Note: the PDK is modified. The flow below ran on ASAP7 with modified .lib files, in which the cells' delays, pin capacitances and power were randomly rescaled. The results are therefore not those of the original ASAP7. The other PDK files (.lef, .gds, wire RC) are unchanged.

<file path="src/rtl/debug_master.sv">
// debug_master: serial debug-link master. Drives a full-duplex bit-serial link
// (debug_clk/debug_cs/debug_di/debug_do). It sends one queued command byte or a Nop
// in every byte slot, and parses the returned byte stream into
// header/length/payload messages.
//
// Command handshake: a byte moves into the one-entry holding register on any
// rising clk edge where cmd_valid && cmd_ready. cmd_ready is low while the
// register is full. The register empties at the next byte start, when its
// contents go into the transmit shifter.
module debug_master #(
  parameter int ClkDivider = 4
) (
  input  logic       clk,
  input  logic       rst,
  input  logic       en,
  input  logic [7:0] cmd_data,
  input  logic       cmd_valid,
  output logic       cmd_ready,
  output logic       msg_start,
  output logic [7:0] msg_type,
  output logic [7:0] msg_len,
  output logic [7:0] msg_data,
  output logic       msg_data_valid,
  output logic       msg_done,
  output logic       sync_err,
  output logic       debug_clk,
  output logic       debug_cs,
  output logic       debug_di,
  input  logic       debug_do,
  output logic [1:0] dbg_link_state,
  output logic [1:0] dbg_parse_state
);

  localparam logic [7:0] HalfLast = 8'(ClkDivider - 1);

  typedef enum logic [1:0] {L_IDLE, L_SETUP, L_XFER, L_STOP} link_t;
  typedef enum logic [1:0] {P_HDR, P_LEN, P_PAYLOAD, P_NOPLEN} parse_t;

  link_t       r_link, w_link_nxt;
  parse_t      r_parse, w_parse_nxt;
  logic [7:0]  r_half_cnt;
  logic        r_sclk;
  logic [2:0]  r_bit_cnt;
  logic [7:0]  r_tx_sh;
  logic [6:0]  r_rx_sh;
  logic        r_hold_full;
  logic [7:0]  r_hold_data;

  logic [7:0]  r_rem, r_type, r_len, r_data;
  logic        r_start, r_dv, r_done, r_err;
  logic [7:0]  w_rem_nxt, w_type_nxt, w_len_nxt, w_data_nxt;
  logic        w_start_nxt, w_dv_nxt, w_done_nxt, w_err_nxt;

  logic        w_half_end, w_rise, w_fall, w_byte_start, w_byte_done, w_stop;
  logic        w_accept;
  logic [7:0]  w_rx_byte;

  assign w_half_end = (r_half_cnt == HalfLast);
  assign w_accept   = cmd_valid && !r_hold_full;
  // The eighth sample is taken live, so a complete byte is visible on the fall.
  assign w_rx_byte  = {r_rx_sh, debug_do};
  assign w_stop     = w_byte_done && !en;

  // Link state register.
  always_ff @(posedge clk or posedge rst) begin
    if (rst) r_link <= L_IDLE;
    else     r_link <= w_link_nxt;
  end

  // Link next state plus the clock-edge and byte-boundary strobes.
  always_comb begin
    w_link_nxt   = r_link;
    w_rise       = 1'b0;
    w_fall       = 1'b0;
    w_byte_start = 1'b0;
    w_byte_done  = 1'b0;
    case (r_link)
      L_IDLE: begin
        if (en) begin
          w_link_nxt   = L_SETUP;
          w_byte_start = 1'b1;
        end
      end
      L_SETUP: begin
        if (w_half_end) begin
          w_link_nxt = L_XFER;
          w_rise     = 1'b1;
        end
      end
      L_XFER: begin
        if (w_half_end) begin
          if (!r_sclk) begin
            w_rise = 1'b1;
          end else begin
            w_fall = 1'b1;
            if (r_bit_cnt == 3'd7) begin
              w_byte_done = 1'b1;
              if (en) w_byte_start = 1'b1;
              else    w_link_nxt   = L_STOP;
            end
          end
        end
      end
      L_STOP: begin
        if (w_half_end) w_link_nxt = L_IDLE;
      end
      default: w_link_nxt = L_IDLE;
    endcase
  end

  // Half-period timer, serial clock, bit counter, shifters and holding register.
  always_ff @(posedge clk or posedge rst) begin
    if (rst) begin
      r_half_cnt  <= 8'd0;
      r_sclk      <= 1'b0;
      r_bit_cnt   <= 3'd0;
      r_tx_sh     <= 8'd0;
      r_rx_sh     <= 7'd0;
      r_hold_full <= 1'b0;
      r_hold_data <= 8'd0;
    end else begin
      if (r_link == L_IDLE || w_half_end) r_half_cnt <= 8'd0;
      else                                r_half_cnt <= r_half_cnt + 8'd1;

      if (w_rise)      r_sclk <= 1'b1;
      else if (w_fall) r_sclk <= 1'b0;

      if (w_byte_start) r_bit_cnt <= 3'd0;
      else if (w_fall)  r_bit_cnt <= r_bit_cnt + 3'd1;

      // After eight shifts the register is all zeros, so debug_di idles low on stop.
      if (w_byte_start) r_tx_sh <= r_hold_full ? r_hold_data : 8'h00;
      else if (w_fall)  r_tx_sh <= {r_tx_sh[6:0], 1'b0};

      if (w_fall) r_rx_sh <= {r_rx_sh[5:0], debug_do};

      // A full register cannot accept, so load and accept never collide.
      if (w_byte_start && r_hold_full) begin
        r_hold_full <= 1'b0;
      end else if (w_accept) begin
        r_hold_full <= 1'b1;
        r_hold_data <= cmd_data;
      end
    end
  end

  // Parser state and message output registers.
  always_ff @(posedge clk or posedge rst) begin
    if (rst) begin
      r_parse <= P_HDR;
      r_rem   <= 8'd0;
      r_type  <= 8'd0;
      r_len   <= 8'd0;
      r_data  <= 8'd0;
      r_start <= 1'b0;
      r_dv    <= 1'b0;
      r_done  <= 1'b0;
      r_err   <= 1'b0;
    end else begin
      r_parse <= w_parse_nxt;
      r_rem   <= w_rem_nxt;
      r_type  <= w_type_nxt;
      r_len   <= w_len_nxt;
      r_data  <= w_data_nxt;
      r_start <= w_start_nxt;
      r_dv    <= w_dv_nxt;
      r_done  <= w_done_nxt;
      r_err   <= w_err_nxt;
    end
  end

  // Parser next state: decodes each completed byte. Leaving XFER forces HDR.
  always_comb begin
    w_parse_nxt = r_parse;
    w_rem_nxt   = r_rem;
    w_type_nxt  = r_type;
    w_len_nxt   = r_len;
    w_data_nxt  = r_data;
    w_start_nxt = 1'b0;
    w_dv_nxt    = 1'b0;
    w_done_nxt  = 1'b0;
    w_err_nxt   = r_err;
    if (w_byte_done) begin
      case (r_parse)
        P_HDR: begin
          if (w_rx_byte == 8'h00) begin
            w_parse_nxt = P_NOPLEN;
          end else begin
            w_type_nxt  = w_rx_byte;
            w_parse_nxt = P_LEN;
          end
        end
        P_NOPLEN: begin
          if (w_rx_byte != 8'h00) w_err_nxt = 1'b1;
          w_parse_nxt = P_HDR;
        end
        P_LEN: begin
          w_len_nxt   = w_rx_byte;
          w_rem_nxt   = w_rx_byte;
          w_start_nxt = 1'b1;
          if (w_rx_byte == 8'h00) begin
            w_done_nxt  = 1'b1;
            w_parse_nxt = P_HDR;
          end else begin
            w_parse_nxt = P_PAYLOAD;
          end
        end
        P_PAYLOAD: begin
          w_data_nxt = w_rx_byte;
          w_dv_nxt   = 1'b1;
          w_rem_nxt  = r_rem - 8'd1;
          if (r_rem == 8'd1) begin
            w_done_nxt  = 1'b1;
            w_parse_nxt = P_HDR;
          end
        end
        default: w_parse_nxt = P_HDR;
      endcase
      if (w_stop) w_parse_nxt = P_HDR;
    end
  end

  assign cmd_ready       = !r_hold_full;
  assign debug_clk       = r_sclk;
  assign debug_cs        = (r_link == L_SETUP) || (r_link == L_XFER);
  assign debug_di        = r_tx_sh[7];
  assign msg_start       = r_start;
  assign msg_type        = r_type;
  assign msg_len         = r_len;
  assign msg_data        = r_data;
  assign msg_data_valid  = r_dv;
  assign msg_done        = r_done;
  assign sync_err        = r_err;
  assign dbg_link_state  = r_link;
  assign dbg_parse_state = r_parse;

endmodule

</file>
<file path="config.mk">
export PLATFORM = asap7
export DESIGN_NAME = debug_master
export DESIGN_NICKNAME = d
export VERILOG_FILES = /design/src/rtl/debug_master.sv
export SDC_FILE = /design/constraint.sdc
export NUM_CORES = 1
export LEC_CHECK = 0
export BUFFER_PORTS_ARGS = -buffer_cell BUFx4_ASAP7_75t_R
export CORE_UTILIZATION = 59
export CORNER = TC
export CTS_CLUSTER_SIZE = 40
export DETAILED_ROUTE_END_ITERATION = 16
export HOLD_SLACK_MARGIN = 5.0
export PLACE_DENSITY = 0.81
export SLEW_MARGIN = 30
export SYNTH_ARGS = -nofsm -noshare
export SYNTH_HDL_FRONTEND = slang
export SYNTH_SLANG_ARGS = --single-unit
export TC_NLDM_LIB_FILES = /design/modified/asap7sc7p5t_AO_RVT_TT_nldm_211120.lib /design/modified/asap7sc7p5t_INVBUF_RVT_TT_nldm_220122.lib /design/modified/asap7sc7p5t_OA_RVT_TT_nldm_211120.lib /design/modified/asap7sc7p5t_SIMPLE_RVT_TT_nldm_211120.lib /design/modified/asap7sc7p5t_SEQ_RVT_TT_nldm_220123.lib
</file>
<file path="constraint.sdc">
# times in ps, capacitances in fF
create_clock -name clk -period 250 [get_ports clk]
set_input_delay 50 -clock clk [delete_from_list [all_inputs] [get_ports clk]]
set_output_delay 50 -clock clk [all_outputs]
set_load 2 [all_outputs]
</file>
<file path="asap7_excerpts/config.mk">
# Excerpt of asap7/config.mk
# The design's config.mk overrides what is set with ?=.
export DONT_USE_CELLS          = *x1p*_ASAP7* *xp*_ASAP7*
export DONT_USE_CELLS          += SDF* ICG*
export IO_PLACER_H             ?= M4
export IO_PLACER_V             ?= M5
export MIN_ROUTING_LAYER       ?= M2
export MIN_CLK_ROUTING_LAYER   ?= M4
export MAX_ROUTING_LAYER       ?= M7
</file>
<file path="asap7_excerpts/tech.lef">
# Excerpt of asap7/lef/asap7_tech_1x_201209.lef
LAYER M2
  TYPE ROUTING ;
  DIRECTION HORIZONTAL ;
  WIDTH 0.018 ;
  PITCH 0.045 0.036 ;
END M2
LAYER M3
  TYPE ROUTING ;
  DIRECTION VERTICAL ;
  PITCH 0.036 ;
  WIDTH 0.018 ;
END M3
LAYER M4
  TYPE ROUTING ;
  DIRECTION HORIZONTAL ;
  PITCH 0.048 ;
  WIDTH 0.024 ;
END M4
LAYER M5
  TYPE ROUTING ;
  DIRECTION VERTICAL ;
  PITCH 0.048 ;
  WIDTH 0.024 ;
END M5
LAYER M6
  TYPE ROUTING ;
  DIRECTION HORIZONTAL ;
  PITCH 0.064 ;
  WIDTH 0.032 ;
END M6
LAYER M7
  TYPE ROUTING ;
  DIRECTION VERTICAL ;
  PITCH 0.064 ;
  WIDTH 0.032 ;
  TYPE ROUTING ;
  DIRECTION VERTICAL ;
END M7
# Excerpt of asap7/lef/asap7sc7p5t_28_R_1x_220121a.lef
SITE asap7sc7p5t
  CLASS CORE ;
  SIZE 0.054 BY 0.270 ;
END asap7sc7p5t
</file>
<file path="asap7_excerpts/setRC.tcl">
# Excerpt of asap7/setRC.tcl
# Resistance in kohm and capacitance in fF, per um of wire. Final timing uses extracted values instead.
set_layer_rc -layer M2 -resistance 4.62311E-02 -capacitance 1.84542E-01
set_layer_rc -layer M3 -resistance 3.63251E-02 -capacitance 1.53955E-01
set_layer_rc -layer M4 -resistance 2.03083E-02 -capacitance 1.89434E-01
set_layer_rc -layer M5 -resistance 1.93005E-02 -capacitance 1.71593E-01
set_layer_rc -layer M6 -resistance 1.18619E-02 -capacitance 1.76146E-01
set_layer_rc -layer M7 -resistance 1.25311E-02 -capacitance 1.47030E-01
set_wire_rc -signal -resistance 3.23151E-02 -capacitance 1.73323E-01
set_wire_rc -clock -resistance 5.13971E-02 -capacitance 1.44549E-01
</file>
<file path="asap7_excerpts/modified/cells.lib">
/* Modified .lib (not the original ASAP7 values) */
/* An excerpt, not the whole library; the values are the modified ones that the flow read. It holds,
   for a selection of cell families, the type with the most instances after synthesis of run 1. Some
   cells of the worst setup path after layout of run 1 are included. Some of that path's arcs have
   their delay table, with only the index points near the path's slews and loads. Of an arc's
   conditions, only those that set its delay on the path are kept. The other tables are samples, cut
   to their first index points. All files have the units and conditions of the first. Other cells,
   attributes and tables are omitted. */
/* /design/modified/asap7sc7p5t_AO_RVT_TT_nldm_211120.lib (modified) */
library (asap7sc7p5t_AO_RVT_TT_nldm_211120) {
  delay_model : table_lookup;
  capacitive_load_unit (1,ff);
  leakage_power_unit : "1pW";
  time_unit : "1ps";
  voltage_unit : "1V";
  nom_voltage : 0.7;
  lu_table_template (delay_template_7x7_x1) {
    variable_1 : input_net_transition;
    variable_2 : total_output_net_capacitance;
  }
  cell (AO21x1_ASAP7_75t_R) {
    area : 0.08748;
    leakage_power () {
      value : 97.0664;
    }
    pin (Y) {
      direction : output;
      function : "(A1 * A2) + (B)";
      max_capacitance : 46.08;
      timing () {
        related_pin : "A1";
        timing_sense : positive_unate;
        timing_type : combinational;
        cell_rise (delay_template_7x7_x1) {
          index_1 ("5, 10");
          index_2 ("0.72, 1.44, 2.88");
          values ( \
            "10.602, 12.6828, 16.464", \
            "11.3064, 13.3863, 17.164" \
          );
        }
      }
    }
    pin (A1) {
      direction : input;
      capacitance : 0.745074;
    }
    pin (A2) {
      direction : input;
      capacitance : 0.763827;
    }
    pin (B) {
      direction : input;
      capacitance : 0.764788;
    }
  }
}
/* /design/modified/asap7sc7p5t_INVBUF_RVT_TT_nldm_220122.lib (modified) */
library (asap7sc7p5t_INVBUF_RVT_TT_nldm_211120) {
  lu_table_template (delay_template_7x7_x1) {
    variable_1 : input_net_transition;
    variable_2 : total_output_net_capacitance;
  }
  cell (BUFx2_ASAP7_75t_R) {
    area : 0.0729;
    leakage_power () {
      value : 68.213;
    }
    pin (Y) {
      direction : output;
      function : "A";
      max_capacitance : 92.16;
    }
    pin (A) {
      direction : input;
      capacitance : 0.614421;
    }
  }
  cell (BUFx3_ASAP7_75t_R) {
    area : 0.08748;
    pin (Y) {
      direction : output;
      function : "A";
      max_capacitance : 92.16;
      timing () {
        related_pin : "A";
        timing_sense : positive_unate;
        timing_type : combinational;
        cell_fall (delay_template_7x7_x1) {
          index_1 ("20, 40");
          index_2 ("5.76, 11.52");
          values ( \
            "28.812, 35.5104", \
            "35.4504, 42.3488" \
          );
        }
      }
    }
    pin (A) {
      direction : input;
      capacitance : 0.724028;
    }
  }
  cell (BUFx4_ASAP7_75t_R) {
    area : 0.10206;
    pin (Y) {
      direction : output;
      function : "A";
      max_capacitance : 184.32;
      timing () {
        related_pin : "A";
        timing_sense : positive_unate;
        timing_type : combinational;
        cell_rise (delay_template_7x7_x1) {
          index_1 ("5, 10");
          index_2 ("2.88, 5.76");
          values ( \
            "24.4715, 28.411", \
            "26.1711, 30.2836" \
          );
        }
      }
    }
    pin (A) {
      direction : input;
      capacitance : 0.619564;
    }
  }
  cell (INVx1_ASAP7_75t_R) {
    area : 0.04374;
    leakage_power () {
      value : 29.6721;
    }
    pin (Y) {
      direction : output;
      function : "!A";
      max_capacitance : 46.08;
      timing () {
        related_pin : "A";
        timing_sense : negative_unate;
        timing_type : combinational;
        cell_rise (delay_template_7x7_x1) {
          index_1 ("5, 10");
          index_2 ("0.72, 1.44");
          values ( \
            "5.24943, 7.47935", \
            "6.61151, 8.82808" \
          );
        }
      }
    }
    pin (A) {
      direction : input;
      capacitance : 0.681921;
    }
  }
}
/* /design/modified/asap7sc7p5t_OA_RVT_TT_nldm_211120.lib (modified) */
library (asap7sc7p5t_OA_RVT_TT_nldm_211120) {
  lu_table_template (delay_template_7x7_x1) {
    variable_1 : input_net_transition;
    variable_2 : total_output_net_capacitance;
  }
  power_lut_template (power_template_7x7_x1) {
    variable_1 : input_transition_time;
    variable_2 : total_output_net_capacitance;
  }
  cell (OA21x2_ASAP7_75t_R) {
    area : 0.10206;
    leakage_power () {
      value : 147.592;
    }
    pin (Y) {
      direction : output;
      function : "(A1 * B) + (A2 * B)";
      max_capacitance : 92.16;
      timing () {
        related_pin : "A1";
        timing_sense : positive_unate;
        timing_type : combinational;
        cell_rise (delay_template_7x7_x1) {
          index_1 ("5, 10, 20");
          index_2 ("1.44, 2.88");
          values ( \
            "12.8313, 15.0747", \
            "13.7565, 15.9984", \
            "15.7702, 17.9781" \
          );
        }
      }
      internal_power () {
        related_pin : "B";
        when : "(!A1 * A2)";
        rise_power (power_template_7x7_x1) {
          index_1 ("5, 10");
          index_2 ("1.44, 2.88, 5.76");
          values ( \
            "0.205958, 0.215911, 0.226009", \
            "0.201568, 0.21122, 0.221576" \
          );
        }
      }
    }
    pin (A1) {
      direction : input;
      capacitance : 0.776558;
    }
    pin (A2) {
      direction : input;
      capacitance : 0.818847;
    }
    pin (B) {
      direction : input;
      capacitance : 0.801716;
    }
  }
}
/* /design/modified/asap7sc7p5t_SIMPLE_RVT_TT_nldm_211120.lib (modified) */
library (asap7sc7p5t_SIMPLE_RVT_TT_nldm_211120) {
  lu_table_template (delay_template_7x7_x1) {
    variable_1 : input_net_transition;
    variable_2 : total_output_net_capacitance;
  }
  power_lut_template (power_template_7x7_x1) {
    variable_1 : input_transition_time;
    variable_2 : total_output_net_capacitance;
  }
  cell (AND3x1_ASAP7_75t_R) {
    area : 0.08748;
    leakage_power () {
      value : 88.6688;
    }
    pin (Y) {
      direction : output;
      function : "(A * B * C)";
      max_capacitance : 46.08;
      timing () {
        related_pin : "A";
        timing_sense : positive_unate;
        timing_type : combinational;
        cell_rise (delay_template_7x7_x1) {
          index_1 ("5, 10");
          index_2 ("0.72, 1.44, 2.88");
          values ( \
            "21.9032, 25.6856, 32.1542", \
            "23.199, 27.0287, 33.423" \
          );
        }
      }
    }
    pin (A) {
      direction : input;
      capacitance : 0.849247;
    }
    pin (B) {
      direction : input;
      capacitance : 0.796342;
    }
    pin (C) {
      direction : input;
      capacitance : 0.795298;
    }
  }
  cell (NAND2x1_ASAP7_75t_R) {
    area : 0.08748;
    leakage_power () {
      value : 51.0919;
    }
    pin (Y) {
      direction : output;
      function : "(!A) + (!B)";
      max_capacitance : 46.08;
      timing () {
        related_pin : "A";
        timing_sense : negative_unate;
        timing_type : combinational;
        cell_rise (delay_template_7x7_x1) {
          index_1 ("5, 10, 20");
          index_2 ("0.72, 1.44, 2.88");
          values ( \
            "10.2733, 13.2079, 18.9316", \
            "11.9716, 15.0025, 20.707", \
            "15.5932, 18.567, 24.3422" \
          );
        }
      }
      internal_power () {
        related_pin : "B";
        rise_power (power_template_7x7_x1) {
          index_1 ("5, 10");
          index_2 ("0.72, 1.44, 2.88");
          values ( \
            "0.228796, 0.237897, 0.245269", \
            "0.219795, 0.226926, 0.235174" \
          );
        }
      }
    }
    pin (A) {
      direction : input;
      capacitance : 1.14861;
    }
    pin (B) {
      direction : input;
      capacitance : 1.14878;
    }
  }
  cell (NOR2x1_ASAP7_75t_R) {
    area : 0.08748;
    leakage_power () {
      value : 58.2646;
    }
    pin (Y) {
      direction : output;
      function : "(!A * !B)";
      max_capacitance : 46.08;
      timing () {
        related_pin : "A";
        timing_sense : negative_unate;
        timing_type : combinational;
        cell_rise (delay_template_7x7_x1) {
          index_1 ("5, 10, 20");
          index_2 ("0.72, 1.44");
          values ( \
            "9.4011, 12.243", \
            "10.9242, 13.7885", \
            "13.3423, 16.5296" \
          );
        }
      }
    }
    pin (A) {
      direction : input;
      capacitance : 1.29175;
    }
    pin (B) {
      direction : input;
      capacitance : 1.31216;
    }
  }
  cell (OR3x1_ASAP7_75t_R) {
    area : 0.08748;
    leakage_power () {
      value : 47.4175;
    }
    pin (Y) {
      direction : output;
      function : "(A) + (B) + (C)";
      max_capacitance : 46.08;
      timing () {
        related_pin : "A";
        timing_sense : positive_unate;
        timing_type : combinational;
        cell_rise (delay_template_7x7_x1) {
          index_1 ("5, 10");
          index_2 ("0.72, 1.44");
          values ( \
            "7.31759, 9.00075", \
            "8.23922, 9.9192" \
          );
        }
      }
    }
    pin (A) {
      direction : input;
      capacitance : 0.697981;
    }
    pin (B) {
      direction : input;
      capacitance : 0.652613;
    }
    pin (C) {
      direction : input;
      capacitance : 0.652951;
    }
  }
  cell (TIEHIx1_ASAP7_75t_R) {
    area : 0.04374;
    leakage_power () {
      value : 0.447185;
    }
    pin (H) {
      direction : output;
      function : "1";
    }
  }
  cell (XOR2x2_ASAP7_75t_R) {
    area : 0.16038;
    leakage_power () {
      value : 212.973;
    }
    pin (Y) {
      direction : output;
      function : "(A * !B) + (!A * B)";
      max_capacitance : 92.16;
      timing () {
        related_pin : "A";
        timing_sense : negative_unate;
        timing_type : combinational;
        when : "B";
        cell_rise (delay_template_7x7_x1) {
          index_1 ("20, 40");
          index_2 ("1.44, 2.88, 5.76");
          values ( \
            "21.1208, 23.2665, 26.9774", \
            "24.0742, 26.2413, 29.9549" \
          );
        }
      }
    }
    pin (A) {
      direction : input;
      capacitance : 1.37205;
    }
    pin (B) {
      direction : input;
      capacitance : 1.44833;
    }
  }
}
/* /design/modified/asap7sc7p5t_SEQ_RVT_TT_nldm_220123.lib (modified) */
library (asap7sc7p5t_SEQ_RVT_TT_nldm_220123) {
  lu_table_template (delay_template_7x7) {
    variable_1 : input_net_transition;
    variable_2 : total_output_net_capacitance;
  }
  power_lut_template (passive_power_template_7x1) {
    variable_1 : input_transition_time;
  }
  cell (DFFASRHQNx1_ASAP7_75t_R) {
    area : 0.37908;
    leakage_power () {
      value : 282.784;
    }
    pin (QN) {
      direction : output;
      function : "IQN";
      max_capacitance : 46.08;
      timing () {
        related_pin : "CLK";
        timing_sense : non_unate;
        timing_type : rising_edge;
        cell_fall (delay_template_7x7) {
          index_1 ("20, 40, 80, 160");
          index_2 ("1.44, 2.88");
          values ( \
            "39.8266, 45.5529", \
            "43.3956, 49.1236", \
            "48.5731, 54.3027", \
            "55.6433, 61.3648" \
          );
        }
      }
    }
    pin (CLK) {
      direction : input;
      capacitance : 0.472157;
      internal_power () {
        when : "(!D * !RESETN * !SETN * !QN)";
        rise_power (passive_power_template_7x1) {
          index_1 ("5, 10, 20");
          values ( \
            "0.275024, 0.272031, 0.267005" \
          );
        }
      }
    }
    pin (D) {
      direction : input;
      capacitance : 0.572913;
    }
    pin (RESETN) {
      direction : input;
      capacitance : 0.754586;
    }
    pin (SETN) {
      direction : input;
      capacitance : 1.10104;
    }
    ff (IQN,IQNN) {
      clear : "!SETN";
      clocked_on : "CLK";
      next_state : "!D";
      preset : "!RESETN";
    }
  }
}
</file>
(results with the modified .lib)
Cells and area after synthesis of run 1, for the excerpt's cell types
Instances and area: DFFASRHQNx1 (count 76, area 28.810 µm²); INVx1 (count 49, area 2.143 µm²); NAND2x1 (count 48, area 4.199 µm²); OA21x2 (count 36, area 3.674 µm²); AND3x1 (count 22, area 1.925 µm²); NOR2x1 (count 16, area 1.400 µm²); AO21x1 (count 14, area 1.225 µm²); OR3x1 (count 14, area 1.225 µm²); BUFx2 (count 12, area 0.875 µm²); BUFx3 (count 6, area 0.525 µm²); XOR2x2 (count 4, area 0.642 µm²); TIEHIx1 (count 1, area 0.044 µm²); types not in the excerpt (25) (count 90, area 10.468 µm²); total (count 388, area 57.154 µm²).

Worst setup path after layout of run 1, arc by arc
Extracted parasitics: loads include the wires, and delays are computed at the effective capacitance, not at the whole load.

Kind: register -> output. Clock arrival at the launching flip-flop: 69.8 ps.

Arcs: DFFASRHQNx1 (timing arc CLK->QN, transitions rise->fall, wire delay to the input 0.0 ps, input transition 41.0 ps, fanout 2, load capacitance 2.36 fF, arc delay 47.1 ps, output arrival 116.9 ps); BUFx3 (timing arc A->Y, transitions fall->fall, wire delay to the input 0.1 ps, input transition 22.1 ps, fanout 7, load capacitance 6.99 fF, arc delay 30.8 ps, output arrival 147.8 ps); XOR2x2 (timing arc A->Y, transitions fall->rise, wire delay to the input 0.2 ps, input transition 21.6 ps, fanout 1, load capacitance 0.75 fF, arc delay 20.3 ps, output arrival 168.3 ps); BUFx4 (timing arc A->Y, transitions rise->rise, wire delay to the input 0.1 ps, input transition 5.7 ps, fanout 1, load capacitance 2.20 fF, arc delay 23.7 ps, output arrival 192.1 ps).

Arrival time: 192.3 ps. Required time: 200.0 ps. Setup slack: 7.7 ps.

(results with the modified .lib)
==> results of run 1 <==
-- cell usage after synthesis (6+ instances only) --
cell type                instances  area [sq um]
OA211x2_ASAP7_75t_R              9         1.050
BUFx3_ASAP7_75t_R                6        0.5249
AO21x1_ASAP7_75t_R              14         1.225
OR2x2_ASAP7_75t_R                6        0.5249
OR3x1_ASAP7_75t_R               14         1.225
DFFASRHQNx1_ASAP7_75t_R         76         28.81
NOR2x1_ASAP7_75t_R              16         1.400
AND3x1_ASAP7_75t_R              22         1.925
AOI21x1_ASAP7_75t_R             10         1.166
AND4x1_ASAP7_75t_R               8        0.8165
OAI21x1_ASAP7_75t_R              9         1.050
NAND2x1_ASAP7_75t_R             48         4.199
AND2x2_ASAP7_75t_R              15         1.312
INVx1_ASAP7_75t_R               49         2.143
BUFx2_ASAP7_75t_R               12        0.8748
OA21x2_ASAP7_75t_R              36         3.674
-- worst max-delay path, stage by stage, from the launching register on --
cell	delay [ps]
DFFASRHQNx1_ASAP7_75t_R	47
BUFx3_ASAP7_75t_R	31
XOR2x2_ASAP7_75t_R	20
BUFx4_ASAP7_75t_R	24
-- worst min-delay path by stage --
stage,cells past startpoint,to,start,slack [ps]
6_report,3,r_hold_data[1]$_DFFE_PP0P_,cmd_data[1],17
3_3_place_gp,1,r_tx_sh[0]$_DFFE_PP0P_,r_tx_sh[0]$_DFFE_PP0P_,36
4_1_cts,2,msg_type[0]$_DFFE_PP0P_,debug_do,6
2_1_floorplan,1,r_tx_sh[0]$_DFFE_PP0P_,r_tx_sh[0]$_DFFE_PP0P_,35
3_5_place_dp,1,r_tx_sh[0]$_DFFE_PP0P_,r_tx_sh[0]$_DFFE_PP0P_,36
5_1_grt,3,r_hold_data[1]$_DFFE_PP0P_,cmd_data[1],11
-- cells by family after synthesis --
| kind of cell | count (synthesis) | share of synthesized area, % |
|---|---|---|
| compound gates | 87 | 16.35 |
| xor+xnor | 7 | 1.964 |
| buf+inv | 73 | 7.679 |
| flops | 76 | 50.41 |
| other cells | 1 | 0.07653 |
| simple gates | 144 | 23.52 |
-- area by class of cell --
| type | count | area, sq um | share of cell area, % |
|---|---|---|---|
| timing repair buffer | 77 | 7.538 | 10.77 |
| inverter | 50 | 2.216 | 3.166 |
| multi-input combinational | 238 | 23.93 | 34.18 |
| clock inverter | 4 | 0.3499 | 0.4999 |
| sequential | 76 | 28.81 | 41.16 |
| tap | 72 | 2.100 | 2.999 |
| tie | 76 | 3.324 | 4.749 |
| clock buffer | 12 | 1.735 | 2.479 |
-- placed cells by master (no fill, tap or decap), drive strengths merged --
master	instances
NOR3	1
AO21	14
AND4	9
XOR2	4
TIEHI	76
AND2	15
OR4	4
OR3	14
OR5	1
AND3	24
OA21	36
NOR2	17
AOI21	10
OR2	6
INV	54
NAND3	1
BUF	89
AND5	3
AO221	3
AO22	2
OA211	9
DFFASRHQN	76
AO32	4
XNOR2	3
NAND2	49
OAI21	9
-- registers in the layout (all words and copies together) (netlist names) --
register	flops
dbg_link_state	2
dbg_parse_state	2
debug_clk	1
msg_data	8
msg_data_valid	1
msg_done	1
msg_len	8
msg_start	1
msg_type	8
r_bit_cnt	3
r_half_cnt	8
r_hold_data	8
r_hold_full	1
r_rem	8
r_rx_sh	7
r_tx_sh	8
sync_err	1
-- power by group through the flow --
stage / clock, mW / sequential (mW) / combinational, mW
after detailed placement: 0 / 0.428 / 0.416
after global placement: 0 / 0.428 / 0.412
after global routing: 0.392 / 0.419 / 0.458
after CTS: 0.380 / 0.415 / 0.441
final: 0.379 / 0.415 / 0.441
after floorplan: 0 / 0.406 / 0.367
-- timing repair --
item / 4_1_cts / 5_1_grt
setup buffers: 5 / 0
hold buffers: 8 / 1
hold endpoints to repair: 8 / 2
endpoints found under the setup margin: 3 / 1
resized for setup: 0 / 1
-- metal layers --
metal	up-vias	global-route usage (%)
M7	-	0
M4	30	2.879
M1	1486	-
M3	210	18.92
M2	2123	20.35
M6	0	0
M5	0	2.620
-- metrics by stage --
step / util [%] / total power [mW]
CTS: 73.59 / 1.236
detailed placement: 70.32 / 0.8443
floorplan: - / 0.7724
global route: 73.68 / 1.270
finish: 73.68 / 1.236
global placement: 70.32 / 0.8401
==> out/metrics.json, run 1 <==
{
  "sta": {
    "setup_viol": 0,
    "max_slew.worst_pin.slew_ps": 173.6,
    "drv_slew": 0,
    "fin_worst_skew_ps": 8.192,
    "finalSetupTns_ps": 0,
    "max_freq_mhz": 4127,
    "hold_ws_ps": 16.90,
    "hold_violations": 0,
    "maxSlewHeadroom_pct": 45.76,
    "rsz0062_at_grt": "false",
    "final_min_period_over_clock_period_pct": 96.93,
    "post-route-min-period_ps": 242.3,
    "setup_ws_ps": 7.687
  },
  "placement": {
    "dpl_cell_area_sq_um": 66.81,
    "placement.setup.worst_slack_ps": 14.50,
    "place.port_buffers": 48,
    "hpwlAfterDp_microns": 711.3,
    "routabilityCongestion": 0.5910,
    "dp_cells": 575
  },
  "drt": {
    "remaining_drc_errors": 0,
    "detailroute.wirelength.m4_microns": 100,
    "routed_via_density": 6.362,
    "avgRoutedWirePerCell_microns": 1.646,
    "initialDrtViolationCount": 145,
    "route.vias.total": 3849,
    "detail-route-antenna-nets": 0,
    "routed-wl-m3_microns": 514,
    "wirelength_microns": 996,
    "top_signal_layer_used": "M5",
    "drt_pre_antenna_iters": 3,
    "routedLengthm2_microns": 350
  },
  "power_and_ir_drop": {
    "p_leak_nw": 41.89,
    "comb_power_share_pct": 35.7,
    "power.density_nw_per_um2": 17650,
    "p_switching_mw": 0.4055,
    "vdd.ir_drop.worst_mv": 7.857,
    "sw_frac_of_total_pct": 32.82,
    "internal_power_mw": 0.8300,
    "sequential_share_of_power_pct": 33.6,
    "power.share.clock_pct": 30.7
  },
  "floorplanning": {
    "core_area_sq_um": 95.00,
    "ioPinCount": 49,
    "starting_density_pct": 60.16,
    "rows": 36,
    "fp.dieW_microns": 11.84,
    "die-height_microns": 11.84,
    "die-area_sq_um": 140.2
  },
  "logic_synthesis": {
    "synth-main-ff-cell": "DFFASRHQNx1_ASAP7_75t_R",
    "synthesis.area_per_instance_sq_um": 0.1473,
    "synthesis.yosys.warnings": 1,
    "ys_seq_elements": 76,
    "ys_types": 37,
    "async_reset_ff_share_pct": 100.0,
    "cell_count_after_synthesis": 388,
    "syn-cell-area_sq_um": 57.15,
    "ys_seq_area_share_pct": 50.41
  },
  "min_path": {
    "worst_hold_path_type": "in2reg"
  },
  "setup_path": {
    "worst-path-max-fanout": 7,
    "critical_path.endpoint_type": "output pin",
    "crit_path_start_kind": "flop",
    "timing_worst_setup_path_type": "reg2out",
    "timing.critical_path.to": "debug_cs",
    "reg2regPathDepth": 5,
    "worst-r2r-setup-slack_ps": 8,
    "worstReg2RegEnd": "r_rem[0]$_DFFE_PP0P_",
    "worstPathRequired_ps": 200,
    "critical_path_arrival_ps": 192,
    "reg2reg_from": "r_half_cnt[5]$_DFF_PP0_",
    "critical_path.startpoint": "dbg_link_state[1]$_DFFE_PP0P_"
  },
  "layout": {
    "num-nets-final": 541,
    "finish.instance_area_sq_um": 70.00,
    "n_antenna_cell": 0,
    "filler_cell_count": 500,
    "final_layout_size_suffix_gt1_share_pct": 33.02,
    "syn_to_final_growth_pct": 22.47,
    "finish.cell_count_without_fillers": 605
  },
  "cts": {
    "max-clock-path-buffers": 2,
    "clk-insertion-delay-late_ps": 72,
    "cts-root-buf": "BUFx2_ASAP7_75t_R",
    "cts-htree-levels": 3,
    "cts.sink_count": 76,
    "cts_made_buffers": 9,
    "worst_setup_hold_path_clk_slew_ps": 44,
    "cts_tree": "built"
  },
  "global_routing": {
    "grt_start_max_net_pins": 77,
    "wire_length_of_the_first_global_routing_pass_mm": 1.653,
    "globalRoute.totalOverflow": 0,
    "globalRouteTotalUtil_pct": 9.118,
    "grt_pass1_vias": 3625
  },
  "outcome": {
    "status": "completed"
  },
  "job": {
    "max-cap-violations": 0
  }
}
Power figures use the tool's default switching activity.
==> run 2: changes to the inputs <==
--- a/config.mk
+++ b/config.mk
@@ -5,6 +5,7 @@
 export SDC_FILE = /design/constraint.sdc
 export NUM_CORES = 1
 export LEC_CHECK = 0
+export ABC_AREA = 1
 export BUFFER_PORTS_ARGS = -buffer_cell BUFx4_ASAP7_75t_R
 export CORE_UTILIZATION = 59
 export CORNER = TC
==> constraint.sdc (replaced) <==
# times in ps, capacitances in fF
create_clock -name clk -period 270 [get_ports clk]
set_input_delay 54 -clock clk [delete_from_list [all_inputs] [get_ports clk]]
set_output_delay 54 -clock clk [all_outputs]
set_load 2 [all_outputs]
(results with the modified .lib)
==> out/metrics.json, run 2 <==
{
  "outcome": {
    "status": {"value": "completed", "change": "unchanged"}
  },
  "global_routing": {
    "grt_start_max_net_pins": {"value": 40, "change": "was 77"},
    "wire_length_of_the_first_global_routing_pass": {"value": 1.662, "unit": "mm", "change": "was 1.653 mm"},
    "globalRouteTotalUtil": {"value": 8.538, "unit": "%", "change": "was 9.118%"},
    "globalRoute.totalOverflow": {"value": 0, "change": "unchanged"},
    "grt_pass1_vias": {"value": 3620, "change": "was 3,625"}
  },
  "logic_synthesis": {
    "synthesis.area_per_instance": {"value": 0.1451, "unit": "sq um", "change": "was 0.1473 sq um"},
    "ys_top_cells_by_count": {"value": "DFFASRHQNx1_ASAP7_75t_R (76), INVx1_ASAP7_75t_R (58), OR3x1_ASAP7_75t_R (46)", "change": "was DFFASRHQNx1_ASAP7_75t_R (76), INVx1_ASAP7_75t_R (49), NAND2x1_ASAP7_75t_R (48)"},
    "syn-cell-area": {"value": 59.05, "unit": "sq um", "change": "was 57.15 sq um"},
    "synth-main-ff-cell": {"value": "DFFASRHQNx1_ASAP7_75t_R", "change": "unchanged"},
    "synth_area_leaders": {"value": "DFFASRHQNx1_ASAP7_75t_R (49%), OR3x1_ASAP7_75t_R (6.8%), OA21x2_ASAP7_75t_R (5.2%)", "change": "was DFFASRHQNx1_ASAP7_75t_R (50%), NAND2x1_ASAP7_75t_R (7.3%), OA21x2_ASAP7_75t_R (6.4%)"},
    "synth_largest_area_cell": {"value": "DFFASRHQNx1_ASAP7_75t_R", "change": "unchanged"},
    "ys_seq_area_share": {"value": 48.79, "unit": "%", "change": "was 50.41%"},
    "ys_types": {"value": 32, "change": "was 37"},
    "synthesis.yosys.warnings": {"value": 1, "change": "unchanged"},
    "async_reset_ff_share": {"value": 100.0, "unit": "%", "change": "unchanged"},
    "post-synth-top-area-fraction": {"value": 48.79, "unit": "%", "change": "was 50.41%"},
    "ys_seq_elements": {"value": 76, "change": "unchanged"},
    "post-synth-top-count-cell": {"value": "DFFASRHQNx1_ASAP7_75t_R", "change": "unchanged"},
    "cell_count_after_synthesis": {"value": 407, "change": "was 388"}
  },
  "drt": {
    "drt_pre_antenna_iters": {"value": 2, "change": "was 3"},
    "remaining_drc_errors": {"value": 0, "change": "unchanged"},
    "detailroute.wirelength.m4": {"value": 85, "unit": "microns", "change": "was 100 microns"},
    "avgRoutedWirePerCell": {"value": 1.579, "unit": "microns", "change": "was 1.646 microns"},
    "routed-wl-m3": {"value": 515, "unit": "microns", "change": "was 514 microns"},
    "detail-route-antenna-nets": {"value": 0, "change": "unchanged"},
    "wirelength": {"value": 987, "unit": "microns", "change": "was 996 microns"},
    "routed_via_density": {"value": 6.378, "change": "was 6.362"},
    "route.vias.total": {"value": 3986, "change": "was 3,849"},
    "initialDrtViolationCount": {"value": 73, "change": "was 145"},
    "routedLengthm2": {"value": 357, "unit": "microns", "change": "was 350 microns"}
  },
  "sta": {
    "finalSetupTns": {"value": 0, "unit": "ps", "change": "unchanged"},
    "final_min_period_over_clock_period_pct": 96.40,
    "maxSlewHeadroom": {"value": 59.83, "unit": "%", "change": "was 45.76%"},
    "post-route-min-period_ps": 260.3,
    "rsz0062_at_grt": {"value": "false", "change": "unchanged"},
    "max_slew.worst_pin.slew": {"value": 128.5, "unit": "ps", "change": "was 173.6 ps"},
    "setup_viol": {"value": 0, "change": "unchanged"},
    "drv_slew": {"value": 0, "change": "unchanged"},
    "max_freq_mhz": 3842,
    "fin_worst_skew": {"value": 7.995, "unit": "ps", "change": "was 8.192 ps"},
    "hold_violations": {"value": 0, "change": "unchanged"}
  },
  "layout": {
    "syn_to_final_growth": {"value": 20.02, "unit": "%", "change": "was 22.47%"},
    "top_library_cells_by_usage_in_the_layout_fill_and_taps_aside": {"value": "DFFASRHQNx1_ASAP7_75t_R (76), TIEHIx1_ASAP7_75t_R (76), INVx1_ASAP7_75t_R (56), BUFx4_ASAP7_75t_R (48), OR3x1_ASAP7_75t_R (46)", "change": "was DFFASRHQNx1_ASAP7_75t_R (76), TIEHIx1_ASAP7_75t_R (76), INVx1_ASAP7_75t_R (48), NAND2x1_ASAP7_75t_R (48), BUFx4_ASAP7_75t_R (48)"},
    "n_antenna_cell": {"value": 0, "change": "unchanged"},
    "filler_cell_count": {"value": 499, "change": "was 500"},
    "final_util": {"value": 73.38, "unit": "%", "change": "was 73.68%"},
    "final_layout_size_suffix_gt1_share": {"value": 32.01, "unit": "%", "change": "was 33.02%"},
    "num-nets-final": {"value": 561, "change": "was 541"}
  },
  "floorplanning": {
    "die-area": {"value": 144.1, "unit": "sq um", "change": "was 140.2 sq um"},
    "die-height": {"value": 12.00, "unit": "microns", "change": "was 11.84 microns"},
    "fp.dieW": {"value": 12.00, "unit": "microns", "change": "was 11.84 microns"},
    "ioPinCount": {"value": 49, "change": "unchanged"},
    "rows": {"value": 36, "change": "unchanged"},
    "core_area": {"value": 96.58, "unit": "sq um", "change": "was 95.00 sq um"},
    "starting_density": {"value": 61.14, "unit": "%", "change": "was 60.16%"}
  },
  "cts": {
    "cts-root-buf": {"value": "BUFx2_ASAP7_75t_R", "change": "unchanged"},
    "worst_setup_hold_path_clk_slew": {"value": 41, "unit": "ps", "change": "was 44 ps"},
    "max-clock-path-buffers": {"value": 2, "change": "unchanged"},
    "cts-htree-levels": {"value": 3, "change": "unchanged"},
    "clk-insertion-delay-late": {"value": 72, "unit": "ps", "change": "about the same"},
    "cts_tree": {"value": "built", "change": "unchanged"},
    "cts_made_buffers": {"value": 9, "change": "unchanged"},
    "cts.sink_count": {"value": 76, "change": "unchanged"}
  },
  "setup_path": {
    "path_depth": {"value": 6, "change": "was 3"},
    "worstPathBufferInverterCount": {"value": 4, "change": "was 2"},
    "reg2reg_from": {"value": "dbg_link_state[1]$_DFFE_PP0P_", "change": "was r_half_cnt[5]$_DFF_PP0_"},
    "timing.critical_path.slowest_cell_delay": {"value": 51, "unit": "ps", "change": "was 47 ps"},
    "worstReg2RegEnd": {"value": "r_rem[3]$_DFFE_PP0P_", "change": "was r_rem[0]$_DFFE_PP0P_"},
    "critical_path.endpoint_type": {"value": "output pin", "change": "unchanged"},
    "crit_slowest_cell": {"value": "DFFASRHQNx1_ASAP7_75t_R", "change": "unchanged"},
    "critPathTopFamily": {"value": "buffers and inverters", "change": "unchanged"},
    "timing_worst_setup_path_type": {"value": "reg2out", "change": "unchanged"},
    "path_cells": {"value": "INVx4, NOR2x2, INVx2, AND2x4, INVx1, BUFx4", "change": "was BUFx3, XOR2x2, BUFx4"},
    "worstPathRequired": {"value": 216, "unit": "ps", "change": "was 200 ps"},
    "critical_path.startpoint": {"value": "dbg_link_state[0]$_DFFE_PP0P_", "change": "was dbg_link_state[1]$_DFFE_PP0P_"},
    "reg2regPathDepth": {"value": 6, "change": "was 5"},
    "timing.critical_path.to": {"value": "debug_cs", "change": "unchanged"},
    "crit_path_start_kind": {"value": "flop", "change": "unchanged"},
    "worst-path-max-fanout": {"value": 4, "change": "was 7"},
    "critical_path_arrival": {"value": 206, "unit": "ps", "change": "was 192 ps"},
    "worst-r2r-setup-slack": {"value": 21, "unit": "ps", "change": "was 8 ps"}
  },
  "min_path": {
    "worst_hold_path_type": {"value": "in2reg", "change": "unchanged"}
  },
  "placement": {
    "hpwlAfterDp": {"value": 733.6, "unit": "microns", "change": "was 711.3 microns"},
    "place.port_buffers": {"value": 48, "change": "unchanged"},
    "routabilityCongestion": {"value": 0.5581, "change": "was 0.5910"}
  },
  "power_and_ir_drop": {
    "p_leak": {"value": 38.90, "unit": "nW", "change": "was 41.89 nW"},
    "power.density": {"value": 16430, "unit": "nW/um^2", "change": "was 17,650 nW/um^2"},
    "vdd.ir_drop.worst": {"value": 7.733, "unit": "mV", "change": "was 7.857 mV"}
  },
  "job": {
    "max-cap-violations": {"value": 0, "change": "unchanged"}
  }
}
==> run 2: kinds of logic after synthesis <==
kind of cell | after synthesis | share of synthesized area [%]
xor gates and xnor gates | 6 | 1.630
AOI/OAI and AO/OA | 107 | 20.30
other | 1 | 0.07407
buffers and inverters | 83 | 9.012
DFF | 76 | 48.79
and+or+nand+nor | 134 | 20.20
==> run 2: worst min-delay path by stage <==
stage / startpoint / end / slack, ps / depth (start not counted)
2_1_floorplan: msg_type[0]$_DFFE_PP0P_ / msg_type[0]$_DFFE_PP0P_ / 35 / 1
3_3_place_gp: msg_type[5]$_DFFE_PP0P_ / msg_type[5]$_DFFE_PP0P_ / 36 / 1
3_5_place_dp: msg_type[0]$_DFFE_PP0P_ / msg_type[0]$_DFFE_PP0P_ / 36 / 1
4_1_cts: rst / msg_data[6]$_DFFE_PP0P_ / 8 / 2
5_1_grt: cmd_data[0] / r_hold_data[0]$_DFFE_PP0P_ / 16 / 3
6_report: cmd_data[1] / r_hold_data[1]$_DFFE_PP0P_ / 21 / 3
==> run 2: per-stage QoR <==
step	std cells	setup WS, ps	hold slack [ps]	cell area, sq um	total power, mW
final	625	9.724	21.33	70.87	1.164
after global routing	625	0.08227	15.89	70.87	1.201
after CTS	620	2.345	8.193	70.39	1.143
after detailed placement	591	47.15	36.43	67.74	0.8506
after global placement	591	50.67	35.95	67.74	0.8444
after floorplan	482	58.15	35.07	62.33	0.7945
==> run 2: layer usage <==
layer	part of all wire, %	GRT usage, %
M2	36	19.15
M7	0	0
M3	52	17.57
M6	0	0
M4	8.6	2.634
M5	2.8	2.553
==> run 2: area by class of cell <==
cell class / instances / area [sq um] / share of cell area, %
clock inverter: 4 / 0.3353 / 0.4732
clock buffer: 12 / 1.239 / 1.749
multi-input combinational: 247 / 24.99 / 35.26
timing repair buffer: 71 / 6.882 / 9.710
tie: 76 / 3.324 / 4.690
inverter: 67 / 3.193 / 4.505
tap: 72 / 2.100 / 2.962
sequential: 76 / 28.81 / 40.65
==> run 2: worst reg2reg max path, stage delays in order, from the launching register on <==
cell and delay, ps:
DFFASRHQNx1_ASAP7_75t_R 56, BUFx3_ASAP7_75t_R 30, OR3x1_ASAP7_75t_R 21, OR4x2_ASAP7_75t_R 44, BUFx3_ASAP7_75t_R 55, AO211x2_ASAP7_75t_R 25
OAI21x1_ASAP7_75t_R 4
==> run 2: repair_timing <==
item                                    CTS  global route
setup buffers                             5             3
hold buffers                              8             2
resized for setup                         1             2
pin swaps                                 0             0
hold endpoints to repair                  8             2
endpoints found under the setup margin    1             1
==> run 2: power by group <==
part | switching [mW] | internal [mW]
clock network | 0.124 | 0.142
registers | 0.0635 | 0.337
logic | 0.228 | 0.270
